`src/rtl/voice_alloc_if.sv`:
```
// Event and voice-array signals between the event decoder, the allocator and the adsr bank.
// Build option: VOICE_STEAL_EN in voice_alloc only; the bundle itself is configuration-free.
interface voice_alloc_if #(
    parameter int NUM_VOICES = 4,
    parameter int NOTE_W     = 7
);
    logic                         ev_valid;
    logic                         ev_ready;
    logic                         ev_on;
    logic [NOTE_W-1:0]            ev_note;
    logic [NUM_VOICES-1:0]        voice_idle;
    logic [NUM_VOICES-1:0]        voice_trig;
    logic [NUM_VOICES*NOTE_W-1:0] voice_note;
    logic                         ev_drop;

    modport master (
        output ev_valid, ev_on, ev_note, voice_idle,
        input  ev_ready, voice_trig, voice_note, ev_drop
    );

    modport slave (
        input  ev_valid, ev_on, ev_note, voice_idle,
        output ev_ready, voice_trig, voice_note, ev_drop
    );
endinterface

```
`src/rtl/voice_alloc.sv`:
```
// Polyphony allocator: binds note-on/off events to NUM_VOICES adsr voices (optional VOICE_STEAL_EN).
// Latency: result on voice_trig/voice_note/ev_drop 2 edges after accept (IDLE->EXEC->IDLE).
// Backpressure: ev_ready is low for the EXEC cycle, so at most one event per 2 cycles.
module voice_alloc #(
    parameter int NUM_VOICES = 4,
    parameter int NOTE_W     = 7
) (
    input  logic          clk,
    input  logic          rst,
    voice_alloc_if.slave  bus
);
    localparam int IDX_W = (NUM_VOICES > 1) ? $clog2(NUM_VOICES) : 1;

    typedef enum logic       {S_IDLE, S_EXEC} state_t;
    typedef enum logic [1:0] {V_FREE, V_HELD, V_REL} vstate_t;

    state_t              r_state, w_state_nxt;
    logic                r_ev_ready, w_ready_nxt;
    logic                r_ev_on;
    logic [NOTE_W-1:0]   r_ev_note;
    logic                r_drop, w_drop_nxt;
    logic [NUM_VOICES-1:0] r_trig;

    vstate_t             r_vs       [NUM_VOICES];
    vstate_t             w_vs_nxt   [NUM_VOICES];
    logic [1:0]          r_guard    [NUM_VOICES];
    logic [1:0]          w_guard_nxt[NUM_VOICES];
    logic [NOTE_W-1:0]   r_note     [NUM_VOICES];
    logic [NOTE_W-1:0]   w_note_nxt [NUM_VOICES];

    logic                w_accept;
    logic                w_match;
    logic [IDX_W-1:0]    w_match_idx;
    logic                w_has_free;
    logic [IDX_W-1:0]    w_free_idx;
    logic                w_alloc;
    logic [IDX_W-1:0]    w_tgt;

`ifdef VOICE_STEAL_EN
    logic [IDX_W-1:0]    r_age      [NUM_VOICES];
    logic [IDX_W-1:0]    w_age_nxt  [NUM_VOICES];
    logic                w_has_held;
    logic [IDX_W-1:0]    w_steal_idx;
    logic [IDX_W-1:0]    w_best_age;
    logic                w_tgt_held;
`endif

    assign w_accept = bus.ev_valid && r_ev_ready;

    always_ff @(posedge clk or posedge rst) begin
        if (rst) r_state <= S_IDLE;
        else     r_state <= w_state_nxt;
    end

    always_comb begin
        w_state_nxt = r_state;
        case (r_state)
            S_IDLE:  if (w_accept) w_state_nxt = S_EXEC;
            S_EXEC:  w_state_nxt = S_IDLE;
            default: w_state_nxt = S_IDLE;
        endcase
    end

    always_comb begin
        w_ready_nxt = (w_state_nxt == S_IDLE);
    end

    // Candidate search: descending loop so the lowest index wins.
    always_comb begin
        w_match     = 1'b0;
        w_match_idx = '0;
        w_has_free  = 1'b0;
        w_free_idx  = '0;
        for (int v = NUM_VOICES - 1; v >= 0; v--) begin
            if (r_vs[v] == V_HELD && r_note[v] == r_ev_note) begin
                w_match     = 1'b1;
                w_match_idx = IDX_W'(v);
            end
            if (r_vs[v] == V_FREE) begin
                w_has_free = 1'b1;
                w_free_idx = IDX_W'(v);
            end
        end
    end

`ifdef VOICE_STEAL_EN
    // Oldest held voice; strict compare keeps the lowest index on a tie.
    always_comb begin
        w_has_held  = 1'b0;
        w_steal_idx = '0;
        w_best_age  = '0;
        for (int v = 0; v < NUM_VOICES; v++) begin
            if (r_vs[v] == V_HELD && (!w_has_held || r_age[v] > w_best_age)) begin
                w_has_held  = 1'b1;
                w_steal_idx = IDX_W'(v);
                w_best_age  = r_age[v];
            end
        end
    end
`endif

    always_comb begin
        w_drop_nxt = 1'b0;
        w_alloc    = 1'b0;
        w_tgt      = '0;
`ifdef VOICE_STEAL_EN
        w_tgt_held = 1'b0;
`endif
        for (int v = 0; v < NUM_VOICES; v++) begin
            w_vs_nxt[v]    = r_vs[v];
            w_guard_nxt[v] = r_guard[v];
            w_note_nxt[v]  = r_note[v];
            // Guard covers the adsr's lag before voice_idle reflects the release.
            if (r_vs[v] == V_REL) begin
                if (r_guard[v] != 2'd0)     w_guard_nxt[v] = r_guard[v] - 2'd1;
                else if (bus.voice_idle[v]) w_vs_nxt[v]    = V_FREE;
            end
        end

        if (r_state == S_EXEC) begin
            if (r_ev_on) begin
                if (w_match) begin
                    w_alloc = 1'b0;
                end else if (w_has_free) begin
                    w_alloc = 1'b1;
                    w_tgt   = w_free_idx;
`ifdef VOICE_STEAL_EN
                end else if (w_has_held) begin
                    w_alloc    = 1'b1;
                    w_tgt      = w_steal_idx;
                    w_tgt_held = 1'b1;
`endif
                end else begin
                    w_drop_nxt = 1'b1;
                end
            end else if (w_match) begin
                w_vs_nxt[w_match_idx]    = V_REL;
                w_guard_nxt[w_match_idx] = 2'd2;
            end
            if (w_alloc) begin
                w_vs_nxt[w_tgt]   = V_HELD;
                w_note_nxt[w_tgt] = r_ev_note;
            end
        end
    end

`ifdef VOICE_STEAL_EN
    always_comb begin
        for (int u = 0; u < NUM_VOICES; u++) begin
            w_age_nxt[u] = r_age[u];
            if (w_alloc) begin
                if (IDX_W'(u) == w_tgt) begin
                    w_age_nxt[u] = '0;
                end else if (r_vs[u] == V_HELD && (!w_tgt_held || r_age[u] < r_age[w_tgt])
                             && r_age[u] != IDX_W'(NUM_VOICES - 1)) begin
                    w_age_nxt[u] = r_age[u] + 1'b1;
                end
            end
        end
    end
`endif

    always_ff @(posedge clk or posedge rst) begin
        if (rst) begin
            r_ev_ready <= 1'b1;
            r_ev_on    <= 1'b0;
            r_ev_note  <= '0;
            r_drop     <= 1'b0;
            r_trig     <= '0;
            for (int v = 0; v < NUM_VOICES; v++) begin
                r_vs[v]    <= V_FREE;
                r_guard[v] <= 2'd0;
                r_note[v]  <= '0;
`ifdef VOICE_STEAL_EN
                r_age[v]   <= '0;
`endif
            end
        end else begin
            r_ev_ready <= w_ready_nxt;
            r_drop     <= w_drop_nxt;
            if (w_accept) begin
                r_ev_on   <= bus.ev_on;
                r_ev_note <= bus.ev_note;
            end
            for (int v = 0; v < NUM_VOICES; v++) begin
                r_vs[v]    <= w_vs_nxt[v];
                r_guard[v] <= w_guard_nxt[v];
                r_note[v]  <= w_note_nxt[v];
                r_trig[v]  <= (w_vs_nxt[v] == V_HELD);
`ifdef VOICE_STEAL_EN
                r_age[v]   <= w_age_nxt[v];
`endif
            end
        end
    end

    assign bus.ev_ready   = r_ev_ready;
    assign bus.ev_drop    = r_drop;
    assign bus.voice_trig = r_trig;

    for (genvar g = 0; g < NUM_VOICES; g++) begin : g_note
        assign bus.voice_note[g*NOTE_W +: NOTE_W] = r_note[g];
    end
endmodule

```
`src/flat_wrapper.sv`:
```
// flat-port wrapper written by rule: the top's interface ports become plain ports
module voice_alloc_flat 
#(
    parameter int NUM_VOICES = 4,
    parameter int NOTE_W     = 7
)
  (clk, rst, bus_ev_valid, bus_ev_on, bus_ev_note, bus_voice_idle, bus_ev_ready, bus_voice_trig, bus_voice_note, bus_ev_drop);
  voice_alloc_if #(.NUM_VOICES(NUM_VOICES), .NOTE_W(NOTE_W)) bus_i ();
  input  logic clk;
  input  logic rst;
  input wire logic [$bits(bus_i.ev_valid)-1:0] bus_ev_valid;
  input wire logic [$bits(bus_i.ev_on)-1:0] bus_ev_on;
  input wire logic [$bits(bus_i.ev_note)-1:0] bus_ev_note;
  input wire logic [$bits(bus_i.voice_idle)-1:0] bus_voice_idle;
  output wire logic [$bits(bus_i.ev_ready)-1:0] bus_ev_ready;
  output wire logic [$bits(bus_i.voice_trig)-1:0] bus_voice_trig;
  output wire logic [$bits(bus_i.voice_note)-1:0] bus_voice_note;
  output wire logic [$bits(bus_i.ev_drop)-1:0] bus_ev_drop;
  assign bus_i.ev_valid = bus_ev_valid;
  assign bus_i.ev_on = bus_ev_on;
  assign bus_i.ev_note = bus_ev_note;
  assign bus_i.voice_idle = bus_voice_idle;
  assign bus_ev_ready = bus_i.ev_ready;
  assign bus_voice_trig = bus_i.voice_trig;
  assign bus_voice_note = bus_i.voice_note;
  assign bus_ev_drop = bus_i.ev_drop;
  voice_alloc #(.NUM_VOICES(NUM_VOICES), .NOTE_W(NOTE_W)) u_core (.clk(clk), .rst(rst), .bus(bus_i));
endmodule
```
`config.mk`:
```
export PLATFORM = ihp-sg13g2
export DESIGN_NAME = voice_alloc_flat
export DESIGN_NICKNAME = d
export VERILOG_FILES = /design/src/rtl/voice_alloc_if.sv /design/src/rtl/voice_alloc.sv /design/src/flat_wrapper.sv
export SDC_FILE = /design/constraint.sdc
export NUM_CORES = 1
export LEC_CHECK = 0
export BUFFER_PORTS_ARGS = -buffer_cell sg13g2_buf_2
export CORE_MARGIN = 18
export CORE_UTILIZATION = 55
export CTS_BUF_LIST = sg13g2_buf_4 sg13g2_buf_8
export DETAILED_ROUTE_END_ITERATION = 7
export GPL_ROUTABILITY_DRIVEN = 0
export GPL_TIMING_DRIVEN = 0
export PLACE_DENSITY_LB_ADDON = 0.08
export SLEW_MARGIN = 40
export SYNTH_ARGS = -nofsm -noshare
export SYNTH_HDL_FRONTEND = slang
export SYNTH_SLANG_ARGS = --single-unit
```
`constraint.sdc`:
```
create_clock -name clk -period 1.5 [get_ports clk]
set_input_delay 0.15 -clock clk [delete_from_list [all_inputs] [get_ports clk]]
set_output_delay 0.15 -clock clk [all_outputs]
set_load 0.1 [all_outputs]
```
== Word level (Yosys, flattened, before mapping) ==
Index checks and enable logic that the tools add are counted.

* $add $sub $neg: 4
* $lt $le $gt $ge: 4
* Equality and inequality tests: 16
* Muxes and demuxes: 65
* Bitwise logic cells: 12
* Reduce and logical (&&, ||, !) cells: 16

{| class="wikitable"
|+ Operator list
! cell !! number
|-
| 2-bit two-way mux || 34
|-
| 8-bit two-way mux || 8
|-
| 28-bit bitwise mux || 1
|-
| 7-bit == test || 4
|-
| 1-bit two-way mux || 17
|-
| 2-bit by 1-bit == test with 1-bit output (second input constant) || 8
|-
| 7-bit demux with 2-bit select || 1
|-
| 4-bit bitwise AND || 3
|-
| 4-bit bitwise OR || 3
|-
| 2-bit demux with 2-bit select || 2
|-
| 2-bit == test (second input constant) || 4
|-
| 2-bit logical NOT || 4
|-
| 4-bit inverter || 2
|-
| 2-bit nonzero test || 4
|-
| 2-bit by 1-bit subtractor with 2-bit output (second input constant) || 4
|-
| 1-bit logical AND || 7
|-
| 7-bit two-way mux || 1
|-
| 3-bit >= comparator (second input constant) || 2
|-
| 3-bit by 1-bit less-than comparator with 1-bit output (second input constant) || 2
|-
| 2-bit inverter with 3-bit output || 2
|-
| 1-bit inverter || 2
|-
| 1-bit one-hot mux with 2 select lines || 1
|-
| 2-bit AND reduction || 1
|}

* Bits in registers: 59
* Word-level logic and storage cells: 135

== Logic depth before layout (Yosys ltp) ==
Gate-level depths: netlist (run 1).

* Word-level depth: 20
* Gate-level depth with buffers: 7

== Worst setup path before layout (run 1) ==
Ideal clock, no wire load.

* Kind: reg2reg
* Start: reg u_core.r_note (netlist bit u_core.bus.voice_note[13])
* End: reg u_core.r_trig[2], in the netlist u_core.bus.voice_trig[2]
* Library setup time: 139 ps
* Arrival: 1324 ps
* Slack: 37 ps
* Cell stages (with the launch flop): 7
* Period minus slack after synthesis: 1463 ps
* Path through: dfrbpq_1 > xor2_1 > nor4_2 > a22oi_1 > nand4_1 > buf_4 > a221oi_1

* Longest elaborated chain between the ends: 18
* Elaborated cells between the ends (all ways): 36
* Classes of those cells: order compare: 4; eq/ne: 2; mux: 19; bitwise: 8; reduce/logical: 3

{| class="wikitable"
|+ RTL lines
! what !! line !! text
|-
| start, declared || voice_alloc.sv:28 || <nowiki>logic [NOTE_W-1:0] r_note [NUM_VOICES];</nowiki>
|-
| start signal, assigned by index || voice_alloc.sv:188 || <nowiki>r_note[v] <= w_note_nxt[v];</nowiki>
|-
| 7-bit == test * || voice_alloc.sv:75 || <nowiki>if (r_vs[v] == V_HELD && r_note[v] == r_ev_note) begin</nowiki>
|-
| 1-bit logical AND * || voice_alloc.sv:75 ||
|-
| 2-bit two-way mux (2 in a row) || voice_alloc.sv:75 ||
|-
| 2-bit inverter with 3-bit output (not written as such) || voice_alloc.sv:137 || <nowiki>w_vs_nxt[w_match_idx] = V_REL;</nowiki>
|-
| 3-bit >= comparator (not written as such) or 3-bit by 1-bit less-than comparator with 1-bit output (tied branches) || voice_alloc.sv:137 ||
|-
| 1-bit logical AND (not written as such) || voice_alloc.sv:137 ||
|-
| 2-bit two-way mux (not written as such) || voice_alloc.sv:137 ||
|-
| 2-bit demux with 2-bit select || voice_alloc.sv:137 ||
|-
| 4-bit inverter (no line) || -- ||
|-
| 4-bit bitwise AND (no line) || -- ||
|-
| 8-bit two-way mux || voice_alloc.sv:136 || <nowiki>end else if (w_match) begin</nowiki>
|-
| 8-bit two-way mux || voice_alloc.sv:121 || <nowiki>if (r_ev_on) begin</nowiki>
|-
| 8-bit two-way mux || voice_alloc.sv:120 || <nowiki>if (r_state == S_EXEC) begin</nowiki>
|-
| 4-bit bitwise OR (no line) || -- ||
|-
| 8-bit two-way mux * || voice_alloc.sv:140 || <nowiki>if (w_alloc) begin</nowiki>
|-
| 8-bit two-way mux * || voice_alloc.sv:120 ||
|-
| 2-bit by 1-bit == test with 1-bit output * || voice_alloc.sv:189 || <nowiki>r_trig[v] <= (w_vs_nxt[v] == V_HELD);</nowiki>
|-
| end signal, assigned by index || voice_alloc.sv:189 ||
|-
| end, declared || voice_alloc.sv:22 || <nowiki>logic [NUM_VOICES-1:0] r_trig;</nowiki>
|}

Every way passes the cells marked *; elsewhere a longest branch is shown, timed or not. The select of a mux whose other input is x is not followed.
A chain may end at the register's enable or synchronous reset.

== Worst setup path after layout (run 1) ==
* Start: reg u_core.r_ev_note[5]
* End: reg u_core.r_trig[2], in the netlist u_core.bus.voice_trig[2]

* Longest elaborated chain between the ends: 20
* Elaborated cells between the ends (all ways): 46
* Classes of those cells: order compare: 4; eq/ne: 5; mux: 23; bitwise: 8; reduce/logical: 6

{| class="wikitable"
|+ RTL lines
! what !! line !! text
|-
| start, declared || voice_alloc.sv:20 || <nowiki>logic [NOTE_W-1:0] r_ev_note;</nowiki>
|-
| start signal, assigned || voice_alloc.sv:183 || <nowiki>r_ev_note <= bus.ev_note;</nowiki>
|-
| 7-bit == test || voice_alloc.sv:75 ||
|-
| 1-bit logical AND || voice_alloc.sv:75 ||
|-
| 2-bit two-way mux (4 in a row) || voice_alloc.sv:75 ||
|-
| 2-bit inverter with 3-bit output (not written as such) || voice_alloc.sv:137 ||
|-
| 3-bit >= comparator (not written as such) or 3-bit by 1-bit less-than comparator with 1-bit output (tied branches) || voice_alloc.sv:137 ||
|-
| 1-bit logical AND (not written as such) || voice_alloc.sv:137 ||
|-
| 2-bit two-way mux (not written as such) || voice_alloc.sv:137 ||
|-
| 2-bit demux with 2-bit select || voice_alloc.sv:137 ||
|-
| 4-bit inverter (no line) || -- ||
|-
| 4-bit bitwise AND (no line) || -- ||
|-
| 8-bit two-way mux || voice_alloc.sv:136 ||
|-
| 8-bit two-way mux || voice_alloc.sv:121 ||
|-
| 8-bit two-way mux || voice_alloc.sv:120 ||
|-
| 4-bit bitwise OR (no line) || -- ||
|-
| 8-bit two-way mux * || voice_alloc.sv:140 ||
|-
| 8-bit two-way mux * || voice_alloc.sv:120 ||
|-
| 2-bit by 1-bit == test with 1-bit output * || voice_alloc.sv:189 ||
|}

Marks and branches as above.

==> run summary, run 1 <==
CP endpoint kind -> flip-flop
Setup repair after global routing missed its margin -> yes
Top-area cell type share of the netlist area -> 0.557
Avg Cell Area, Syn -> 22.3 sq um
Clk slew on worst S/H paths -> 30 ps
Max-fanout violation count -> 1
Data arrival at the endpoint of the critical path -> 1610 ps
Total cell area at the placement stage -> 5790 sq um
Top area cells in the synthesized netlist -> sg13g2_dfrbpq_1 56%, sg13g2_mux2_1 13%, sg13g2_xor2_1 7.8%, sg13g2_a21o_1 2.4%, sg13g2_nor4_1 2.3%
Initial antenna violation count -> 0
Area of the core -> 9120 sq um
Source-to-sink clock delay at the later pin of the worst-skew pair -> 330 ps
Average wire per standard cell -> 28.5 um
Final Hold Violating Endpoints -> 0
Most used cell along the critical path -> sg13g2_buf_8
Total vias in the final route -> 2111
Share of cell area taken by muxes after synthesis -> 0.126
Die height -> 133 um
Pwr/cell area -> 1110 nW/um^2
Vias per cell -> 6.12
Slowest stage cell on the critical path -> sg13g2_dfrbpq_1
Top cell family by delay on the critical path -> buffers and inverters
Peak fanout along the critical path -> 8
Die Wd -> 133 um
Status -> complete, but fails checks
Detailed-placement wirelength estimate -> 7.19 mm
IR Drop Worst-Case VDD -> 9.57 mV
Clock tree sinks -> 59
Number of distinct library cells after synthesis -> 24
Critical path start-end classification -> flip-flop to flip-flop
Data required time at the worst endpoint -> 1680 ps
Tap Count -> 0
CP startpoint kind -> flip-flop
Share of the clock period used by the worst path -> 0.958
Final count of pins violating max slew -> 0
Diode count -> 0
Post-route DRC violation count -> 0
Gate count of the mapped netlist -> 233
HP Class -> input pin to flip-flop
Largest net degree at the start of global routing -> 17
Number of optimization iterations in the first detailed-route pass -> 4
Library cell used as clock root buffer -> sg13g2_buf_4
Synth warn -> 1
Longest Clk Path Bufs -> 2
Final number of setup-violating endpoints -> 0
Remaining number of nets flagged by the antenna check after routing -> 0
FF+latch count, synth -> 59
Failing checks -> fanout limit
Total congestion overflow -> 0
Number of nets in the finished design -> 357
Count of H-tree levels built during CTS -> 4
Number of global-route vias before repair -> 2246
Xor and xnor fraction of the mapped netlist area -> 0.0783
Top-Level Pins -> 49
Starting density of the core -> 0.569
Post-synthesis compound-gate area fraction -> 0.0601
Fill cell count -> 392
Combined flip-flop and latch cell area -> 2890 sq um
Global-route wire length before repair -> 15.1 mm
Fraction of the mapped netlist area in simple logic gates -> 0.114
Layout cell share with drive strength beyond 1 -> 0.296
Area taken by multi-input logic gates -> 2020 sq um
List of cells traversed by the critical path -> buf_8 -> buf_8 -> xor2_1 -> nor4_2 -> a22oi_1 -> buf_2 -> nand4_1 -> buf_4 -> buf_16 -> a221oi_1
Largest family of logic cells by synthesized area -> multiplexers
Overall global routing resource usage -> 0.0799
Top cell type by total area after synthesis -> sg13g2_dfrbpq_1
Netlist area before placement -> 5190 sq um
Leak pwr -> 0.208 uW
Share of the yosys chip area belonging to registers -> 0.557
Clock skew after layout -> 3.83 ps
Clock buffers created by TritonCTS -> 17
Layout-stage area growth over the synthesis result -> 29.4%
Synthesized netlist net count -> 248
Worst max-slew margin expressed relative to the limit -> 0.896
Slowest Stage Delay on Critical Path -> 200 ps
Count of routing violations after the opening detailed-route iteration -> 102
Number of maximum-capacitance violations -> 0
Buffers added on ports -> 48
CTS tree -> done
Number of buffers and inverters on the critical path -> 5
Highest attainable clock frequency -> 696 MHz
Overall routed net length -> 9.84 mm
Cell row count -> 25
Final Critical Period -> 1440 ps
Share of the core filled with cells -> 0.737
Area of all placed cells without fillers -> 6720 sq um
Actual transition at the worst max-transition pin -> 262 ps
Die ar. -> 17700 sq um
-- synthesized netlist by cell type --
cell / count
sg13g2_nand3_1: 4
sg13g2_nor2b_1: 3
sg13g2_a21o_1: 10
sg13g2_inv_1: 12
sg13g2_mux2_1: 36
sg13g2_buf_16: 2
sg13g2_nand2_1: 6
sg13g2_a22oi_1: 1
sg13g2_nand2b_1: 7
sg13g2_o21ai_1: 7
sg13g2_nor3_1: 1
sg13g2_buf_8: 5
sg13g2_nand3b_1: 2
sg13g2_and4_1: 2
sg13g2_dfrbpq_1: 59
sg13g2_a221oi_1: 2
sg13g2_nand4_1: 7
sg13g2_buf_4: 4
sg13g2_nor2_1: 10
sg13g2_nor4_2: 4
sg13g2_buf_1: 1
sg13g2_xor2_1: 28
sg13g2_nor4_1: 11
sg13g2_a21oi_1: 9
-- path summary, 6_finish.rpt --
check	startpoint	to	slack, ps	depth (start not counted)
min in group asynchronous	rst	u_core.bus.voice_note[4]	360	4
worst min-delay path	bus_ev_note[4]	u_core.r_ev_note[4]	20	2
worst max-delay path	u_core.r_ev_note[5]	u_core.bus.voice_trig[2]	60	10
worst min register to register	u_core.r_state	u_core.bus.ev_ready	280	1
max in group asynchronous	rst	u_core.bus.voice_note[24]	850	5
worst max register to register	u_core.r_ev_note[5]	u_core.bus.voice_trig[2]	60	10
-- flip-flops by register name (all words and copies together) (netlist names) --
signal	flops
u_core.bus.ev_drop	1
u_core.bus.voice_note	28
u_core.r_vs	8
u_core.r_state	1
u_core.r_guard	8
u_core.bus.voice_trig	4
u_core.bus.ev_ready	1
u_core.r_ev_note	7
u_core.r_ev_on	1
-- per-layer routing --
metal,GRT usage,wire [um],vias to the layer above
Metal3,0.123,4100,58
Metal4,0.00321,433,0
Metal5,0,0,-
Metal2,0.204,5310,953
Metal1,-,-,1100
-- power by group --
| group | switching, uW | internal (uW) |
|---|---|---|
| combinational | 2080 | 960 |
| sequential | 281 | 2840 |
| clock | 441 | 811 |
-- repair_timing --
item                                    CTS  global route
pin swaps                                11            11
hold buffers                              2             4
hold endpoints to repair                  2             4
gates cloned                              0             0
endpoints found under the setup margin   39            31
resized for setup                        26            19
setup buffers                             6             8
-- final cells by class --
cell class | instances | share of cell area
Clock buffer | 17 | 0.0584
Timing Repair Buffer | 90 | 0.155
Clock inverter | 5 | 0.00405
Buffer | 12 | 0.0408
Inverter | 12 | 0.00973
Multi-Input combinational cell | 150 | 0.301
Sequential cell | 59 | 0.431
-- worst register-to-register path, stage delays in order, from the launching register on --
cell and delay, ps:
sg13g2_dfrbpq_1 200, sg13g2_buf_8 90, sg13g2_buf_8 80, sg13g2_xor2_1 150
sg13g2_nor4_2 70, sg13g2_a22oi_1 90, sg13g2_buf_2 130, sg13g2_nand4_1 120
sg13g2_buf_4 120, sg13g2_buf_16 80, sg13g2_a221oi_1 160
-- cell families (layout without fill, tap and decap cells) --
logic type      after synthesis  after routing
compound gates               29             29
xor+xnor                     28             28
buf+inv                      24            136
flops                        59             59
mux                          36             36
simple gates                 57             57
-- placed cells by master (no fill, tap or decap), drive strengths merged --
cell type / count
a221oi: 2
dfrbpq: 59
nor4: 15
buf: 113
a22oi: 1
nor2b: 3
a21oi: 9
nand3b: 2
inv: 17
nor3: 1
nand4: 7
xor2: 28
nor2: 10
nand2: 6
mux2: 36
o21ai: 7
nand3: 4
a21o: 10
and4: 2
nand2b: 7
dlygate4sd3: 6
-- metrics by stage --
stage / worst slack, ps / setup TNS, ps / cells / hold WS [ps] / power (uW)
after floorplan: 37.0 / 0 / 233 / 246 / 5370
after global placement: -332 / -18700 / 281 / 259 / 5900
after detailed placement: -388 / -11000 / 303 / 275 / 5960
after CTS: 1.16 / 0 / 333 / 1.24 / 7310
after global routing: -16.3 / -16.3 / 345 / 0.790 / 7720
final: 63.4 / 0 / 345 / 16.1 / 7420
(Power assumes the default switching activity.)
==> run 2: changes to the inputs <==
--- a/config.mk
+++ b/config.mk
@@ -5,8 +5,9 @@
 export SDC_FILE = /design/constraint.sdc
 export NUM_CORES = 1
 export LEC_CHECK = 0
+export ABC_AREA = 1
 export BUFFER_PORTS_ARGS = -buffer_cell sg13g2_buf_2
-export CORE_MARGIN = 18
+export CORE_MARGIN = 24
 export CORE_UTILIZATION = 55
 export CTS_BUF_LIST = sg13g2_buf_4 sg13g2_buf_8
 export DETAILED_ROUTE_END_ITERATION = 7
==> run summary, run 2 <==
Status -> complete, but fails checks (unchanged)
Failing checks -> fanout limit, setup timing (was fanout limit)
Number of nets in the finished design -> 515 (was 357)
Peak fanout along the critical path -> 8 (unchanged)
Initial antenna violation count -> 0 (unchanged)
DR WL Metal3 -> 5.23 mm (was 4.10 mm)
Overall routed net length -> 12.0 mm (was 9.84 mm)
FF+latch count, synth -> 59 (unchanged)
Synth warn -> 1 (unchanged)
Clock tree sinks -> 59 (unchanged)
Global-route wire length before repair -> 17.8 mm (was 15.1 mm)
Fill cell count -> 462 (was 392)
Commonest cells after routing, fill and taps aside -> 98 x sg13g2_nand2_1, 56 x sg13g2_dfrbpq_1, 53 x sg13g2_buf_2, 42 x sg13g2_inv_1, 40 x sg13g2_o21ai_1 (was 57 x sg13g2_dfrbpq_1, 50 x sg13g2_buf_2, 36 x sg13g2_mux2_1, 29 x sg13g2_buf_8, 28 x sg13g2_xor2_1)
Endpoint of the worst setup timing path -> u_core.bus.voice_note[8] (was u_core.bus.voice_trig[2])
Number of distinct library cells after synthesis -> 27 (was 24)
HP Class -> input pin to flip-flop (unchanged)
Top cell type by total area after synthesis -> sg13g2_dfrbpq_1 (unchanged)
Data arrival at the endpoint of the critical path -> 1790 ps (was 1610 ps)
Synthesized netlist net count -> 393 (was 248)
Largest net degree at the start of global routing -> 17 (unchanged)
CP startpoint kind -> flip-flop (unchanged)
Count of routing violations after the opening detailed-route iteration -> 211 (was 102)
Largest family of logic cells by synthesized area -> simple AND/OR/NAND/NOR gates (was multiplexers)
Avg Cell Area, Syn -> 15.5 sq um (was 22.3 sq um)
Share of the clock period used by the worst path -> 1.06 (was 0.958)
Detailed-placement wirelength estimate -> 8.72 mm (was 7.19 mm)
Worst max-slew margin expressed relative to the limit -> 0.881 (was 0.896)
CTS tree -> done (unchanged)
Start point of the critical path -> u_core.r_ev_note[6] (was u_core.r_ev_note[5])
Metal4 wirelength from detailed routing -> 260 um (was 433 um)
Setup repair after global routing missed its margin -> yes (unchanged)
Max-fanout violation count -> 1 (unchanged)
Tap Count -> 0 (unchanged)
Slowest Stage Delay on Critical Path -> 200 ps (about the same)
CP endpoint kind -> flip-flop (unchanged)
Clock skew after layout -> 5.43 ps (was 3.83 ps)
Final count of pins violating max slew -> 0 (unchanged)
Die ar. -> 22800 sq um (was 17700 sq um)
Overall global routing resource usage -> 0.0732 (was 0.0799)
List of cells traversed by the critical path -> inv_4 -> buf_16 -> nor2_2 -> nor2_2 -> nand2_2 -> nor2_2 -> nand2_2 -> nand2_2 -> nor3_2 -> buf_1 -> buf_1 -> nand3_1 -> buf_8 -> buf_16 -> buf_16 -> o21ai_1 (was buf_8 -> buf_8 -> xor2_1 -> nor4_2 -> a22oi_1 -> buf_2 -> nand4_1 -> buf_4 -> buf_16 -> a221oi_1)
Crit Reg-Reg Startpoint -> u_core.r_ev_note[6] (was u_core.r_ev_note[5])
Gate count of the mapped netlist -> 378 (was 233)
Data required time at the worst endpoint -> 1700 ps (was 1680 ps)
Remaining number of nets flagged by the antenna check after routing -> 0 (unchanged)
Total congestion overflow -> 0 (unchanged)
Overall power of the completed layout -> 7470 uW (was 7420 uW)
Most common cell after layout, fill and taps aside -> sg13g2_nand2_1 (was sg13g2_dfrbpq_1)
Length in cells of the worst reg-to-reg path -> 16 (was 10)
Diode count -> 0 (unchanged)
Post-synthesis compound-gate area fraction -> 0.0974 (was 0.0601)
Total vias in the final route -> 2862 (was 2111)
Share of cell area taken by muxes after synthesis -> 0 (was 0.126)
Cell row count -> 26 (was 25)
Actual transition at the worst max-transition pin -> 299 ps (was 262 ps)
Critical path start-end classification -> flip-flop to flip-flop (unchanged)
Post-route DRC violation count -> 0 (unchanged)
Share of the yosys chip area belonging to registers -> 0.494 (was 0.557)
Clock buffers created by TritonCTS -> 17 (unchanged)
Library cell used as clock root buffer -> sg13g2_buf_4 (unchanged)
Slack of the worst reg-to-reg path -> -90 ps (was 60 ps)
Count of H-tree levels built during CTS -> 4 (unchanged)
IR Drop Worst-Case VDD -> 24.4 mV (was 9.57 mV)
Smallest setup slack after layout -> -90.2 ps (was 63.4 ps)
Fraction of the mapped netlist area in simple logic gates -> 0.243 (was 0.114)
Die Wd -> 151 um (was 133 um)
Dominant synthesized flop cell -> sg13g2_dfrbpq_1 (unchanged)
Total cell area at the placement stage -> 6400 sq um (was 5790 sq um)
Most frequently used cell type in the post-synthesis netlist -> sg13g2_nand2_1 (was sg13g2_dfrbpq_1)
Starting density of the core -> 0.579 (was 0.569)
Top area cells in the synthesized netlist -> sg13g2_dfrbpq_1 49%, sg13g2_nand2_1 12%, sg13g2_o21ai_1 6.2%, sg13g2_nor2_1 5.3%, sg13g2_buf_16 3.9% (was sg13g2_dfrbpq_1 56%, sg13g2_mux2_1 13%, sg13g2_xor2_1 7.8%, sg13g2_a21o_1 2.4%, sg13g2_nor4_1 2.3%)
Xor and xnor fraction of the mapped netlist area -> 0.0546 (was 0.0783)
Final Hold Violating Endpoints -> 0 (unchanged)
Number of global-route vias before repair -> 2764 (was 2246)
Metal2 wire length -> 6.50 mm (was 5.31 mm)
Final Critical Period -> 1590 ps (was 1440 ps)
Die height -> 151 um (was 133 um)
Top-area cell type share of the netlist area -> 0.494 (was 0.557)
Stages on worst setup path -> 16 (was 10)
Layout-stage area growth over the synthesis result -> 26.4% (was 29.4%)
Buffers added on ports -> 48 (unchanged)
Area of the core -> 10100 sq um (was 9120 sq um)
Highest attainable clock frequency -> 629 MHz (was 696 MHz)
Pwr/cell area -> 1010 nW/um^2 (was 1110 nW/um^2)
Hold Slack -> 82.9 ps (was 16.1 ps)
Top cell family by delay on the critical path -> buffers and inverters (unchanged)
Longest Clk Path Bufs -> 2 (unchanged)
Number of maximum-capacitance violations -> 0 (unchanged)
Area of all placed cells without fillers -> 7400 sq um (was 6720 sq um)
Vias per cell -> 5.69 (was 6.12)
Top cells by count, synth -> 99 x sg13g2_nand2_1, 59 x sg13g2_dfrbpq_1, 43 x sg13g2_nor2_1 (was 59 x sg13g2_dfrbpq_1, 36 x sg13g2_mux2_1, 28 x sg13g2_xor2_1)
Leak pwr -> 0.228 uW (was 0.208 uW)
Final number of setup-violating endpoints -> 13 (was 0)
Layout cell share with drive strength beyond 1 -> 0.225 (was 0.296)
Capture point of the worst reg-to-reg path -> u_core.bus.voice_note[8] (was u_core.bus.voice_trig[2])
Average wire per standard cell -> 23.8 um (was 28.5 um)
Number of flip-flops in the largest register -> 28 (unchanged)
Slowest stage cell on the critical path -> sg13g2_dfrbpq_2 (was sg13g2_dfrbpq_1)
Netlist area before placement -> 5850 sq um (was 5190 sq um)
Source-to-sink clock delay at the later pin of the worst-skew pair -> 340 ps (was 330 ps)
Top-Level Pins -> 49 (unchanged)
Number of buffers and inverters on the critical path -> 7 (was 5)
Clk slew on worst S/H paths -> 30 ps (about the same)
Number of optimization iterations in the first detailed-route pass -> 4 (unchanged)
run 2: kinds of logic (layout without fill, tap and decap cells):
group           Yosys count  count (layout)
compound gates           60              60
simple gates            181             181
buf+inv                  56             181
flops                    59              59
xor+xnor                 22              22
run 2: cell type report:
cell class,count,area [sq um],area share
flip-flops and latches,59,2900,0.392
multi-input cells,263,2330,0.315
repair buffers,104,1120,0.152
clock buffers,17,392,0.0530
plain buffers,12,345,0.0466
inverters,43,288,0.0390
clock inverters,5,27.2,0.00368
run 2: routing by layer:
metal   up-vias  share of wire  track usage
Metal1     1484              -            -
Metal2     1312           0.54        0.184
Metal3       64           0.44        0.117
Metal4        2          0.022            0
Metal5        -        0.00058            0
run 2: worst min-delay path by stage:
stage	cells after the start	from	to	slack, ps
2_1_floorplan	1	u_core.r_state	u_core.bus.ev_ready	260
3_3_place_gp	2	u_core.r_guard[1]	u_core.r_guard[1]	280
3_5_place_dp	2	u_core.r_guard[3]	u_core.r_guard[3]	290
4_1_cts	3	bus_ev_note[1]	u_core.r_ev_note[1]	4
5_1_grt	5	bus_voice_idle[3]	u_core.bus.voice_trig[3]	80
6_report	5	bus_voice_idle[3]	u_core.bus.voice_trig[3]	80
run 2: where the power goes:
part	internal, uW	switching [uW]	total (uW)
Clock	813	468	1280
Combinational	923	2170	3090
Sequential	2800	301	3100
run 2: worst register-to-register path: stages, from the launching register on:
cell             delay [ps]
sg13g2_dfrbpq_2         200
sg13g2_inv_4             40
sg13g2_buf_16            80
sg13g2_nor2_2            80
sg13g2_nor2_2            60
sg13g2_nand2_2           30
sg13g2_nor2_2            40
sg13g2_nand2_2           30
sg13g2_nand2_2           60
sg13g2_nor3_2           130
sg13g2_buf_1            120
sg13g2_buf_1             80
sg13g2_nand3_1          120
sg13g2_buf_8            120
sg13g2_buf_16            80
sg13g2_buf_16            70
sg13g2_o21ai_1          100
run 2: metrics by stage:
step | util | std cells | TNS (ps) | worst slack, ps
2_1_floorplan | - | 378 | 0 | 69.8
3_3_place_gp | 0.623 | 426 | -19340 | -340
3_5_place_dp | 0.634 | 442 | -5280 | -229
4_1_cts | 0.699 | 481 | 0 | 6.59
5_1_grt | 0.733 | 503 | -2130 | -161
6_report | 0.733 | 503 | -586 | -90.2
run 2: repair_timing:
| action | 4_1_cts | 5_1_grt |
|---|---|---|
| setup buffers | 10 | 23 |
| hold endpoints to repair | 7 | 1 |
| endpoints found under the setup margin | 30 | 29 |
| hold buffers | 7 | 1 |
| resized for setup | 16 | 22 |
| pin swaps | 2 | 10 |
==> run 3: changes to the inputs <==
--- a/config.mk
+++ b/config.mk
@@ -12,7 +12,7 @@
 export CTS_BUF_LIST = sg13g2_buf_4 sg13g2_buf_8
 export DETAILED_ROUTE_END_ITERATION = 7
 export GPL_ROUTABILITY_DRIVEN = 0
-export GPL_TIMING_DRIVEN = 0
+export HOLD_SLACK_MARGIN = 0.15
 export PLACE_DENSITY_LB_ADDON = 0.08
 export SLEW_MARGIN = 40
 export SYNTH_ARGS = -nofsm -noshare
==> run summary, run 3 (synthesis gave the netlist of run 2 again) <==
Status -> complete, but fails checks (unchanged)
Failing checks -> fanout limit (was fanout limit, setup timing)
IR Drop Worst-Case VDD -> 12.3 mV (was 24.4 mV)
Tap Count -> 0 (unchanged)
Number of buffers and inverters on the critical path -> 3 (was 7)
Most common cell after layout, fill and taps aside -> sg13g2_nand2_1 (unchanged)
Source-to-sink clock delay at the later pin of the worst-skew pair -> 330 ps (was 340 ps)
Pwr/cell area -> 1040 nW/um^2 (was 1010 nW/um^2)
Starting density of the core -> 0.579 (unchanged)
Critical path start-end classification -> flip-flop to flip-flop (unchanged)
Fill cell count -> 493 (was 462)
Longest Clk Path Bufs -> 2 (unchanged)
Diode count -> 0 (unchanged)
Post-route DRC violation count -> 0 (unchanged)
Overall power of the completed layout -> 7250 uW (was 7470 uW)
Share of the clock period used by the worst path -> 0.942 (was 1.06)
Hold Slack -> 194 ps (was 82.9 ps)
Final Hold Violating Endpoints -> 0 (unchanged)
Number of global-route vias before repair -> 2762 (was 2764)
CTS tree -> done (unchanged)
Top-Level Pins -> 49 (unchanged)
Final count of pins violating max slew -> 0 (unchanged)
Average wire per standard cell -> 22.8 um (was 23.8 um)
Clock buffers created by TritonCTS -> 17 (unchanged)
Clock tree sinks -> 59 (unchanged)
Actual transition at the worst max-transition pin -> 249 ps (was 299 ps)
Data arrival at the endpoint of the critical path -> 1610 ps (was 1790 ps)
Overall routed net length -> 11.2 mm (was 12.0 mm)
Area of the core -> 10100 sq um (unchanged)
Total congestion overflow -> 0 (unchanged)
Overall global routing resource usage -> 0.0711 (was 0.0732)
Largest net degree at the start of global routing -> 17 (unchanged)
Leak pwr -> 0.245 uW (was 0.228 uW)
Clk slew on worst S/H paths -> 30 ps (about the same)
Library cell used as clock root buffer -> sg13g2_buf_4 (unchanged)
Layout cell share with drive strength beyond 1 -> 0.202 (was 0.225)
Data required time at the worst endpoint -> 1690 ps (was 1700 ps)
Global-route wire length before repair -> 17.6 mm (was 17.8 mm)
Count of H-tree levels built during CTS -> 4 (unchanged)
Top cell family by delay on the critical path -> simple AND/OR/NAND/NOR gates (was buffers and inverters)
Die ar. -> 22800 sq um (unchanged)
Most used cell along the critical path -> sg13g2_nor2_1
Total cell area at the placement stage -> 6220 sq um (was 6400 sq um)
CP endpoint kind -> flip-flop (unchanged)
Worst max-slew margin expressed relative to the limit -> 0.900 (was 0.881)
HP Class -> input pin to asynchronous set/reset pin (was input pin to flip-flop)
Initial antenna violation count -> 0 (unchanged)
CP startpoint kind -> flip-flop (unchanged)
Detailed-placement wirelength estimate -> 8.66 mm (was 8.72 mm)
Clock skew after layout -> 3.68 ps (was 5.43 ps)
Commonest cells after routing, fill and taps aside -> 99 x sg13g2_nand2_1, 55 x sg13g2_dfrbpq_1, 54 x sg13g2_buf_2, 42 x sg13g2_nor2_1, 42 x sg13g2_inv_1 (was 98 x sg13g2_nand2_1, 56 x sg13g2_dfrbpq_1, 53 x sg13g2_buf_2, 42 x sg13g2_inv_1, 40 x sg13g2_o21ai_1)
Die Wd -> 151 um (unchanged)
Slowest Stage Delay on Critical Path -> 270 ps (was 200 ps)
Combined flip-flop and latch cell area -> 2900 sq um (about the same)
Slack of the worst reg-to-reg path -> 90 ps (was -90 ps)
Buffers added on ports -> 48 (unchanged)
Layout-stage area growth over the synthesis result -> 18.7% (was 26.4%)
Count of routing violations after the opening detailed-route iteration -> 172 (was 211)
Die height -> 151 um (unchanged)
Number of nets in the finished design -> 501 (was 515)
Final Critical Period -> 1410 ps (was 1590 ps)
Area of all placed cells without fillers -> 6950 sq um (was 7400 sq um)
Number of maximum-capacitance violations -> 0 (unchanged)
Vias per cell -> 5.60 (was 5.69)
Cell row count -> 26 (unchanged)
Total vias in the final route -> 2736 (was 2862)
Area taken by multi-input logic gates -> 2310 sq um (was 2330 sq um)
Remaining number of nets flagged by the antenna check after routing -> 0 (unchanged)
Number of optimization iterations in the first detailed-route pass -> 4 (unchanged)
Highest attainable clock frequency -> 707 MHz (was 629 MHz)
Slowest stage cell on the critical path -> sg13g2_dfrbpq_1 (was sg13g2_dfrbpq_2)
Peak fanout along the critical path -> 8 (unchanged)
List of cells traversed by the critical path -> inv_4 -> nor2_1 -> nor2_1 -> nand2_1 -> nor2_1 -> nand2_2 -> nand2_2 -> nor3_2 -> nand3_1 -> buf_4 -> buf_2 -> o21ai_1 (was inv_4 -> buf_16 -> nor2_2 -> nor2_2 -> nand2_2 -> nor2_2 -> nand2_2 -> nand2_2 -> nor3_2 -> buf_1 -> buf_1 -> nand3_1 -> buf_8 -> buf_16 -> buf_16 -> o21ai_1)
Max-fanout violation count -> 1 (unchanged)
Final number of setup-violating endpoints -> 0 (was 13)
Number of flip-flops in the largest register -> 28 (unchanged)
Setup repair after global routing missed its margin -> yes (unchanged)
[run 3: changes by cell type in the layout (fill, tap and decap cells not counted), sizes merged]
cell | previous run | this run
buf | 125 | 104
dlygate4sd3 | 8 | 15
[run 3: worst reg2reg max path, stage by stage (launching register included)]
cell and delay [ps]:
sg13g2_dfrbpq_1 270, sg13g2_inv_4 70, sg13g2_nor2_1 60, sg13g2_nor2_1 40, sg13g2_nand2_1 40, sg13g2_nor2_1 40, sg13g2_nand2_2 40, sg13g2_nand2_2 70
sg13g2_nor3_2 170, sg13g2_nand3_1 130, sg13g2_buf_4 120, sg13g2_buf_2 120, sg13g2_o21ai_1 110
[run 3: per-stage QoR]
stage | setup WS [ps] | TNS [ps] | cells | utilization
3_5_place_dp | 35.9 | 0 | 447 | 0.616
5_1_grt | -9.12 | -10.4 | 489 | 0.688
6_report | 86.6 | 0 | 489 | 0.688
2_1_floorplan | 69.8 | 0 | 378 | -
3_3_place_gp | 67.7 | 0 | 447 | 0.616
4_1_cts | 4.24 | 0 | 485 | 0.683
[run 3: report_power, final]
part	internal (uW)	switching (uW)
combinational	756	2090
clock	812	456
sequential	2800	342
[run 3: worst paths after layout]
path,start,endpoint,cells after the start
hold reg to reg,u_core.r_guard[1],u_core.r_guard[1],2
max in group asynchronous,rst,u_core.bus.voice_trig[0],4
setup reg to reg,u_core.r_ev_note[1],u_core.bus.voice_note[24],12
min in group clk,u_core.r_guard[1],u_core.r_guard[1],2
hold / removal,rst,u_core.r_ev_note[0],2
setup / recovery,u_core.r_ev_note[1],u_core.bus.voice_note[24],12
[run 3: cell type report]
cell class	instances	share of cell area
Sequential cell	59	0.417
Multi-Input combinational cell	263	0.333
Inverter	43	0.0415
Clock inverter	5	0.00392
Clock buffer	17	0.0564
Timing Repair Buffer	102	0.148
[run 3: what timing repair did]
item	4_1_cts	5_1_grt
resized for setup	0	6
hold endpoints to repair	18	0
hold buffers	15	0
endpoints found under the setup margin	1	27
setup buffers	1	4
gates cloned	0	0
pin swaps	1	4
[run 3: per-layer routing]
metal | part of all wire | global-route usage | wire, um | vias to the layer above
Metal1 | - | - | - | 1458
Metal2 | 0.54 | 0.185 | 6080 | 1196
Metal3 | 0.42 | 0.108 | 4750 | 82
Metal4 | 0.031 | 0.000410 | 349 | 0
Metal5 | 0 | 0 | 0 | -
